`src/rtl/seqsum_frame.sv`:
```
// seqsum_frame
//   Adds operand pairs a+b and accumulates them over a frame of accepted beats.
//   A frame closes on in_last or when MAX_BEATS beats have been summed. One
//   result per frame is presented on a valid/ready output port and held stable
//   until the consumer takes it.
//
// Parameters
//   DW        operand width (a, b), unsigned
//   ACC_EXT   extra accumulator bits; AW = DW + ACC_EXT
//   MAX_BEATS beat cap per frame (>= 1); CW = $clog2(MAX_BEATS + 1)
//   SAT       0: accumulator wraps mod 2^AW, 1: clamps at 2^AW-1
//
// Ports
//   clk       clock, rising edge
//   rst       synchronous reset, active-high
//   in_valid  operand beat valid
//   in_ready  block can accept a beat (low while holding a result or in reset)
//   a, b      operands (DW bits each)
//   in_last   final beat of the frame, qualified by in_valid & in_ready
//   y_valid   frame result valid
//   y_ready   consumer accepts the result
//   y         frame sum (AW bits)
//   y_beats   number of beats summed into y (CW bits)
//   y_ovf     accumulator wrapped or clamped during this frame
//   y_trunc   frame was closed by the MAX_BEATS cap rather than in_last

module seqsum_frame #(
  parameter int DW        = 32,
  parameter int ACC_EXT   = 8,
  parameter int MAX_BEATS = 256,
  parameter int SAT       = 0,
  localparam int AW       = DW + ACC_EXT,
  localparam int CW       = $clog2(MAX_BEATS + 1)
) (
  input  logic          clk,
  input  logic          rst,
  input  logic          in_valid,
  output logic          in_ready,
  input  logic [DW-1:0] a,
  input  logic [DW-1:0] b,
  input  logic          in_last,
  output logic          y_valid,
  input  logic          y_ready,
  output logic [AW-1:0] y,
  output logic [CW-1:0] y_beats,
  output logic          y_ovf,
  output logic          y_trunc
);

  typedef enum logic [1:0] {
    IDLE = 2'd0,
    ACC  = 2'd1,
    HOLD = 2'd2
  } state_t;

  state_t        state;
  logic [AW-1:0] acc;
  logic [CW-1:0] cnt;
  logic          ovf;

  logic          beat;
  logic [AW+1:0] base;
  logic [AW+1:0] sum;
  logic          sum_ovf;
  logic [AW-1:0] acc_next;
  logic [CW-1:0] cnt_next;
  logic          ovf_next;
  logic          close;

  // Ready depends only on state and reset so the source never sees a
  // combinational path from its own valid back to ready.
  assign in_ready = ~rst & (state != HOLD);
  assign beat     = in_valid & in_ready;

  // Next accumulator value for an accepted beat. The first beat of a frame
  // starts from zero; the sum is formed two bits wider than the accumulator
  // so that acc + a + b can never lose a carry before overflow is judged.
  always_comb begin
    base     = (state == ACC) ? {2'b00, acc} : '0;
    sum      = base + {{(AW + 2 - DW){1'b0}}, a} + {{(AW + 2 - DW){1'b0}}, b};
    sum_ovf  = |sum[AW+1:AW];
    if (sum_ovf && (SAT != 0)) begin
      acc_next = '1;
    end else begin
      acc_next = sum[AW-1:0];
    end
    cnt_next = (state == ACC) ? cnt + CW'(1) : CW'(1);
    ovf_next = ((state == ACC) & ovf) | sum_ovf;
    close    = in_last | (cnt_next == CW'(MAX_BEATS));
  end

  // Frame FSM. The closing beat loads the result registers on the same edge
  // that enters HOLD, so y_valid rises right after the last beat is accepted.
  // The running accumulator is cleared at that point; the next frame always
  // starts from zero regardless of how the previous one ended.
  always_ff @(posedge clk) begin
    if (rst) begin
      state   <= IDLE;
      acc     <= '0;
      cnt     <= '0;
      ovf     <= 1'b0;
      y_valid <= 1'b0;
      y       <= '0;
      y_beats <= '0;
      y_ovf   <= 1'b0;
      y_trunc <= 1'b0;
    end else begin
      case (state)
        IDLE, ACC: begin
          if (beat) begin
            if (close) begin
              state   <= HOLD;
              acc     <= '0;
              cnt     <= '0;
              ovf     <= 1'b0;
              y       <= acc_next;
              y_beats <= cnt_next;
              y_ovf   <= ovf_next;
              y_trunc <= ~in_last;
              y_valid <= 1'b1;
            end else begin
              state <= ACC;
              acc   <= acc_next;
              cnt   <= cnt_next;
              ovf   <= ovf_next;
            end
          end
        end
        HOLD: begin
          // y and its side-band flags keep their values after the handshake.
          if (y_ready) begin
            state   <= IDLE;
            y_valid <= 1'b0;
          end
        end
        default: begin
          state <= IDLE;
        end
      endcase
    end
  end

endmodule
```
`config.mk`:
```
export PLATFORM = asap7
export DESIGN_NAME = seqsum_frame
export DESIGN_NICKNAME = d
export VERILOG_FILES = /design/src/rtl/seqsum_frame.sv
export SDC_FILE = /design/constraint.sdc
export NUM_CORES = 1
export LEC_CHECK = 0
export BUFFER_PORTS_ARGS = -buffer_cell BUFx2_ASAP7_75t_R
export CAP_MARGIN = 20
export CORE_MARGIN = 1
export CORE_UTILIZATION = 50
export CORNER = BC
export DETAILED_ROUTE_END_ITERATION = 8
export GPL_TIMING_DRIVEN = 1
export PLACE_DENSITY = 0.75
export SETUP_SLACK_MARGIN = 2.0
export SLEW_MARGIN = 20
export SYNTH_ARGS = -nofsm -noshare
export SYNTH_HDL_FRONTEND = slang
export SYNTH_SLANG_ARGS = --single-unit
export TNS_END_PERCENT = 1
```
`constraint.sdc`:
```
# times in ps, capacitances in fF
create_clock -name clk -period 420 [get_ports clk]
set_input_delay 42 -clock clk [delete_from_list [all_inputs] [get_ports clk]]
set_output_delay 42 -clock clk [all_outputs]
set_load 2 [all_outputs]
```
Word level (Yosys, flattened, before mapping)
Index checks and enable logic that the tools add are counted.
{ "word_totals": {"reg_bits": 104, "elab_cells": 47} }
{ "classes": {"muxes": 13, "add_sub_neg": 3, "eq_ne": 7, "n_bitwise": 7, "reduce_logical": 8} }
{ "ops": {"columns": ["operator", "n"], "rows": [
  ["40-bit 2-to-1 mux", 2],
  ["41-bit by 32-bit adder with 42-bit output", 1],
  ["40-bit by 32-bit adder with 41-bit output", 1],
  ["9-bit 2-to-1 mux", 2],
  ["9-bit by 1-bit adder with 9-bit output, second input constant", 1],
  ["9-bit equality test, second input constant", 1],
  ["2-bit inequality test, second input constant", 4],
  ["2-bit 2-to-1 mux", 3],
  ["1-bit 2-to-1 mux", 4],
  ["2-bit one-hot mux with 2 select lines", 1],
  ["2-bit AND reduction", 2],
  ["4-bit AND reduction", 1],
  ["2-bit OR reduction", 2],
  ["1-bit bitwise AND", 3],
  ["3-bit AND reduction", 1],
  ["2-bit by 1-bit equality test with 1-bit output, second input constant", 1],
  ["2-bit equality test, second input constant", 1],
  ["2-bit zero test", 1],
  ["1-bit NOT", 2],
  ["1-bit bitwise OR", 2],
  ["1-bit one-hot mux with 2 select lines", 1],
  ["2-bit nonzero test", 1]
]} }

Depth between registers and ports, before layout
Gate-level depths: netlist (run 1).
{ "depth": {"word_depth": 7, "ltp_mapped": 18} }

Worst setup path after synthesis (run 1)
OpenSTA, ideal clock, no wires.
{ "synth_timing": {"path_type": "reg2reg", "start": "reg state[0]", "end": "reg acc[31]", "arrival_ps": 465.6, "setup_ps": 15.1, "required_ps": 404.9, "path_buffers": 4, "path_slack_ps": -60.6, "stages_incl_launch_ff": 19, "cell_sequence": "DFFHQNx1 > BUFx2 > INVx2 > NAND2x1 > BUFx2 > BUFx2 > BUFx2 > NOR2x1 > FAx1 > INVx1 > FAx1 > MAJx2 > MAJx2 > OA211x2 > OR5x1 > AND3x2 > OR4x1 > NAND2x1 > OA21x2"} }
{ "synth_via": {"elab_chain_len": 5, "word_cells_on_any_way": 14} }
{ "synth_lines": {"columns": ["element", "line_no", "rtl"], "rows": [
  ["start, declared", "56", "state_t state;"],
  ["start signal, assigned", "98", "state <= IDLE;"],
  ["start signal, assigned", "112", "state <= HOLD;"],
  ["start signal, assigned", "122", "state <= ACC;"],
  ["2-bit by 1-bit equality test with 1-bit output", "79, 87, 108", null],
  ["40-bit 2-to-1 mux or 9-bit 2-to-1 mux (tied branches)", "79, 87", null],
  ["40-bit by 32-bit adder with 41-bit output or 9-bit equality test (tied branches)", "80, 89", null],
  ["41-bit by 32-bit adder with 42-bit output or 1-bit bitwise OR (tied branches)", "80, 89", null],
  ["40-bit 2-to-1 mux", "111", "if (close) begin"],
  ["end signal, assigned", "123", "acc <= acc_next;"],
  ["end, declared", "57", "logic [AW-1:0] acc;"]
]} }
Parallel ways exist; a longest one is shown, timed or not.
A chain may end at the register's enable or synchronous reset.

Worst setup path in the final report (run 1)
{ "layout_timing": {"start": "reg state[0]", "end": "reg acc[32]"} }
The elaborated chain is that of the path after synthesis.

==> results of run 1 <==
cell usage in the layout (no fill, tap or decap), types with 14 or more instances in the layout:
| cell type | n |
|---|---|
| AND2x2 | 41 |
| AND3x1 | 16 |
| AO21x1 | 26 |
| AOI21x1 | 14 |
| BUFx2 | 121 |
| BUFx3 | 36 |
| DFFHQNx1 | 103 |
| FAx1 | 33 |
| INVx1 | 83 |
| MAJx2 | 26 |
| NAND2x1 | 52 |
| NOR2x1 | 56 |
| OA211x2 | 35 |
| OA21x2 | 58 |
| OA31x2 | 15 |
| OAI21x1 | 18 |
| OAI22x1 | 35 |
| OR2x2 | 43 |
| OR3x1 | 44 |
| OR4x1 | 17 |
| XNOR2x2 | 35 |
| XOR2x2 | 29 |
timing repair:
item                                    CTS  global route
gates cloned                              0             0
pin swaps                                 4            13
endpoints found under the setup margin   14            37
setup buffers                             6            12
resized for setup                         1             1
endpoints found under the hold margin     0             0
path summary, 6_finish.rpt:
check                             start              endpoint  slack [ps]  cells after the start
setup / recovery  state[0]$_SDFFE_PP0P_  acc[32]$_SDFFE_PP0P_           8                     14
hold / removal                  y_ready  y_valid$_SDFFE_PP0P_          11                      3
setup reg to reg  state[0]$_SDFFE_PP0P_  acc[32]$_SDFFE_PP0P_           8                     14
hold reg to reg    acc[22]$_SDFFE_PP0P_  acc[22]$_SDFFE_PP0P_          38                      1
final cells by class:
| cell class | instances | area [sq um] | share of cell area |
|---|---|---|---|
| clock buffer | 11 | 1.473 | 0.01117 |
| clock inverter | 4 | 0.6124 | 0.004643 |
| inverter | 84 | 3.747 | 0.02841 |
| multi-input combinational | 666 | 79.30 | 0.6013 |
| sequential | 104 | 30.34 | 0.2301 |
| tap | 112 | 3.266 | 0.02477 |
| timing repair buffer | 165 | 13.14 | 0.09961 |
kinds of logic after synthesis:
family | Yosys count | share of synthesized area
adder cells (fa/ha/maj) | 59 | 0.08715
AND/OR/NAND/NOR | 297 | 0.2318
buffers and inverters | 130 | 0.06186
AO/OA/AOI/OAI | 234 | 0.2526
flip-flops | 104 | 0.2605
XOR/XNOR | 76 | 0.1062
worst min-delay path, stage by stage:
cell and delay [ps]:
BUFx2 13, AO21x1 15, AOI21x1 6
metrics by stage:
step	power (mW)	instance area, sq um
detailed placement	0.8905	128.0
global placement	0.8899	128.0
floorplan	0.8161	117.4
global route	1.155	131.9
finish	1.126	131.9
CTS	1.120	130.7
power by group:
group / internal, mW / switching [mW] / leakage, nW
logic: 0.234 / 0.244 / 69.8
registers: 0.398 / 0.0122 / 17.1
clock network: 0.0970 / 0.141 / 1.55
sequential cells by signal (all words and copies together), names as in the netlist:
name	flops
y_beats	9
ovf	1
y_valid	1
y_trunc	1
y	40
cnt	9
acc	40
y_ovf	1
state	2
layer usage:
metal,GRT usage,wire [um]
M2,0.2402,962
M3,0.2018,1240
M4,0.02357,233
M5,0.02816,80
M6,0,0
M7,0,0
==> results.toml, run 1 <==
[status]
outcome = "finished clean"

[finish]
fin_util = 0.5728
stdcell_count = 1146
drive_gt1_frac = 0.4739
nets = 1132
num_antenna_cells = 0
num-fill-cells = 1182
syn_to_final_growth_pct = 13.26

[timing]
rsz0062_at_grt = "yes"
fin_crit_sh = 0.9800
worstMarginPinSlew_ps = 139.8
finalCriticalPeriod_ps = 411.6
relSlewSlack = 0.5631
skew_ps = 4.168
maxSlewViolCount = 0
tns_ps = 0
fmax_mhz = 2430
setup_viol = 0
layout_setup_ws_ps = 8.410
hold_violations = 0
hold_slack_ps = 10.99

[global_routing]
grtUsageTotal = 0.1012
grt_pass1_wl_mm = 3.978
gr-total-overflow = 0
grt_max_degree = 64
grt_pass1_vias = 8093

[floorplanning]
io_pins = 122
dieHeight_um = 17.26
rows = 56
fp.dieW_um = 17.26
initial_core_util = 0.5057
dieArea_sq_um = 297.9
core_sq_um = 230.2

[placed_design]
gp_congestion = 0.6073
dp_slack_ps = -8.582
portBuffers = 121
dp_hpwl_mm = 1.948
dp_cells = 1113

[logic_synthesis]
avgSynthCellArea_sq_um = 0.1294
seq_area_frac_synth = 0.2605
ys_top_cells_by_count = "DFFHQNx1, INVx1, NOR2x1, OA21x2, NAND2x1"
synth_area_leaders = "DFFHQNx1, FAx1, OA21x2, XNOR2x2, NOR2x1"
yosysWarnings = 1
yosysMostFrequentCell = "DFFHQNx1"
netlist_instances = 900
synth.largest_area_cell = "DFFHQNx1"
synth_seq_cells = 104
ys_dominant_reg_cell = "DFFHQNx1"
syn_area_sq_um = 116.4
synth_fp_nets = 1002
synth_cell_types = 43
yosys.area.top_type_share = 0.2605
synthArstFlopShare = 0

[power]
ir_drop_mv = 2.214
power.density_nw_per_um2 = 8535
p_leak_nw = 88.44

[job]
drv_cap = 0

[routing]
drtAntennaViolNets = 0
first_pass_iters = 4
vias = 8581
routed_wirelength_mm = 2.516
vias_per_cell = 7.488
drt_first_iter_violations = 271
wl_per_cell_um = 2.195
drc = 0

[setup_path]
cp.arrival_ps = 451
worst-path-buf-inv = 3
cp_cell_sequence = "INVx6 -> NAND2x2 -> BUFx6f -> BUFx6f -> NOR2x1 -> FAx1 -> XOR2x2 -> NAND2x1 -> OR5x1 -> OA222x2 -> AO21x2 -> AO21x2 -> XNOR2x1 -> OAI22x1"
slowest_stage = "FAx1"
crit_family = "compound AO/OA/AOI/OAI gates"
cp_max_fo = 8
cpPeakStageDelay_ps = 74
startpoint_type = "flip-flop"
crit_required_ps = 460
critical_path_class = "reg2reg"
end_kind = "flip-flop"

[cts]
clock_sinks = 104
cts.path.max_buffers = 2
cts_tree = "done"
htreeDepth = 3
clock_latency_ps = 52
clkTransAtPathRegs_ps = 25
cts_hold_buf = 0
cts_root_buf = "BUFx4"
numCtsBuffers = 9

[hold_path]
holdCritPathClass = "in2reg"
Note: power is estimated with default switching activity, not from simulation.
==> run 2: changes to the inputs <==
--- a/config.mk
+++ b/config.mk
@@ -13,7 +13,7 @@
 export DETAILED_ROUTE_END_ITERATION = 8
 export GPL_TIMING_DRIVEN = 1
 export PLACE_DENSITY = 0.75
-export SETUP_SLACK_MARGIN = 2.0
+export SETUP_SLACK_MARGIN = 50.0
 export SLEW_MARGIN = 20
 export SYNTH_ARGS = -nofsm -noshare
 export SYNTH_HDL_FRONTEND = slang
==> results.toml, run 2 (synthesis results as in run 1) <==
[cts]
clkTransAtPathRegs_ps = 25
numCtsBuffers = 9
cts.path.max_buffers = 2
cts_tree = "done"
cts_root_buf = "BUFx4"
htreeDepth = 3
clock_latency_ps = 52
cts_hold_buf = 0
clock_sinks = 104

[placed_design]
gp_congestion = 0.6073
dp_cells = 1113
portBuffers = 121
dp_hpwl_mm = 1.948
dp_slack_ps = -8.582

[power]
ir_drop_mv = 2.235
power.density_nw_per_um2 = 8451
p_leak_nw = 93.17
p_total_mw = 1.155

[routing]
routed_wirelength_mm = 2.609
m3WireLength_mm = 1.290
first_pass_iters = 4
drtAntennaViolNets = 0
vias_per_cell = 7.438
drc = 0
drt-m2-wl_um = 979
wl_per_cell_um = 2.183
drt_first_iter_violations = 227
wl_m4_um = 258
vias = 8889

[job]
drv_cap = 0

[setup_path]
end_kind = "flip-flop"
critical_path_class = "reg2reg"
cp.arrival_ps = 430
cp_cell_sequence = "INVx6 -> NAND2x2 -> NOR2x2 -> FAx1 -> INVx1 -> FAx1 -> MAJx2 -> MAJx2 -> OA211x2 -> OR5x1 -> AND3x4 -> OA21x2 -> XOR2x2 -> OAI22x1"
crit_required_ps = 460
startpoint_type = "flip-flop"
worst-path-buf-inv = 2
crit_family = "adder cells"
cp_max_fo = 5
slowest_stage = "FAx1"
cpPeakStageDelay_ps = 61

[hold_path]
holdCritPathClass = "in2reg"

[timing]
setup_viol = 0
layout_setup_ws_ps = 29.64
relSlewSlack = 0.5699
finalCriticalPeriod_ps = 390.4
fmax_mhz = 2562
tns_ps = 0
fin_crit_sh = 0.9294
hold_violations = 0
worstMarginPinSlew_ps = 137.6
rsz0062_at_grt = "yes"
skew_ps = 4.065
maxSlewViolCount = 0

[floorplanning]
initial_core_util = 0.5057
rows = 56
core_sq_um = 230.2
dieArea_sq_um = 297.9
fp.dieW_um = 17.26
io_pins = 122
dieHeight_um = 17.26

[status]
outcome = "finished clean"

[finish]
nets = 1181
largestRegisters = "acc: 40 flops, y: 40 flops"
num-fill-cells = 1180
multi_input_area_sq_um = 79.68
drive_gt1_frac = 0.5023
seq_area_sq_um = 30.36
final_common_cell = "BUFx2"
final_cell_mix = "BUFx2, DFFHQNx1, INVx1"
num_antenna_cells = 0
stdcell_count = 1195
syn_to_final_growth_pct = 17.34

[global_routing]
gr-total-overflow = 0
grtUsageTotal = 0.1055
grt_max_degree = 64
grt_pass1_wl_mm = 4.130
grt_pass1_vias = 8440
==> run 2: stage by stage <==
stage / hold WS (ps) / area [sq um] / utilization
finish: 10.01 / 136.6 / 0.5934
global route: 10.11 / 136.6 / 0.5934
CTS: 9.241 / 135.6 / 0.5891
detailed placement: 35.71 / 128.0 / 0.5558
global placement: 36.10 / 128.0 / 0.5558
floorplan: 34.31 / 117.4 / -
==> run 2: final cells by class <==
type	count	share of cell area
Sequential cell	104	0.2222
Clock inverter	4	0.004482
Inverter	84	0.02743
Tap cell	112	0.02390
Clock buffer	11	0.01078
Multi-Input combinational cell	667	0.5832
Timing Repair Buffer	213	0.1281
==> run 2: final timing paths <==
path / slack (ps) / to / cells after the start / startpoint
max: 30 / acc[27]$_SDFFE_PP0P_ / 14 / state[0]$_SDFFE_PP0P_
min: 10 / y_valid$_SDFFE_PP0P_ / 3 / y_ready
max reg2reg: 30 / acc[27]$_SDFFE_PP0P_ / 14 / state[0]$_SDFFE_PP0P_
min reg2reg: 38 / ovf$_SDFFE_PP0P_ / 1 / ovf$_SDFFE_PP0P_
==> run 2: report_power, final <==
part | switching, mW | total (mW) | internal [mW]
sequential | 0.0126 | 0.410 | 0.398
clock | 0.140 | 0.237 | 0.0970
combinational | 0.252 | 0.507 | 0.255
==> run 2: layer usage <==
layer  share of wire  global-route usage  vias up
M7                 0                   0        -
M6                 0                   0        0
M5             0.031             0.02938        0
M4             0.099             0.02461       84
M3              0.49              0.2131      552
M2              0.38              0.2470     4864
M1                 -                   -     3389
==> run 2: worst register-to-register path: cells and delay by family, from the launching register on <==
kind                       cells  stage delay (ps)
DFF                            1               52
AOI/OAI and AO/OA              3               58
and+or+nand+nor                4               94
adders and majority gates      4              127
xor gates and xnor gates       1               21
buffers and inverters          2               27
==> run 2: timing repair <==
action                     4_1_cts  5_1_grt
gates cloned                     2        0
resized for setup               10        2
setup endpoints to repair       61       49
setup buffers                   55       10
pin swaps                       39       10
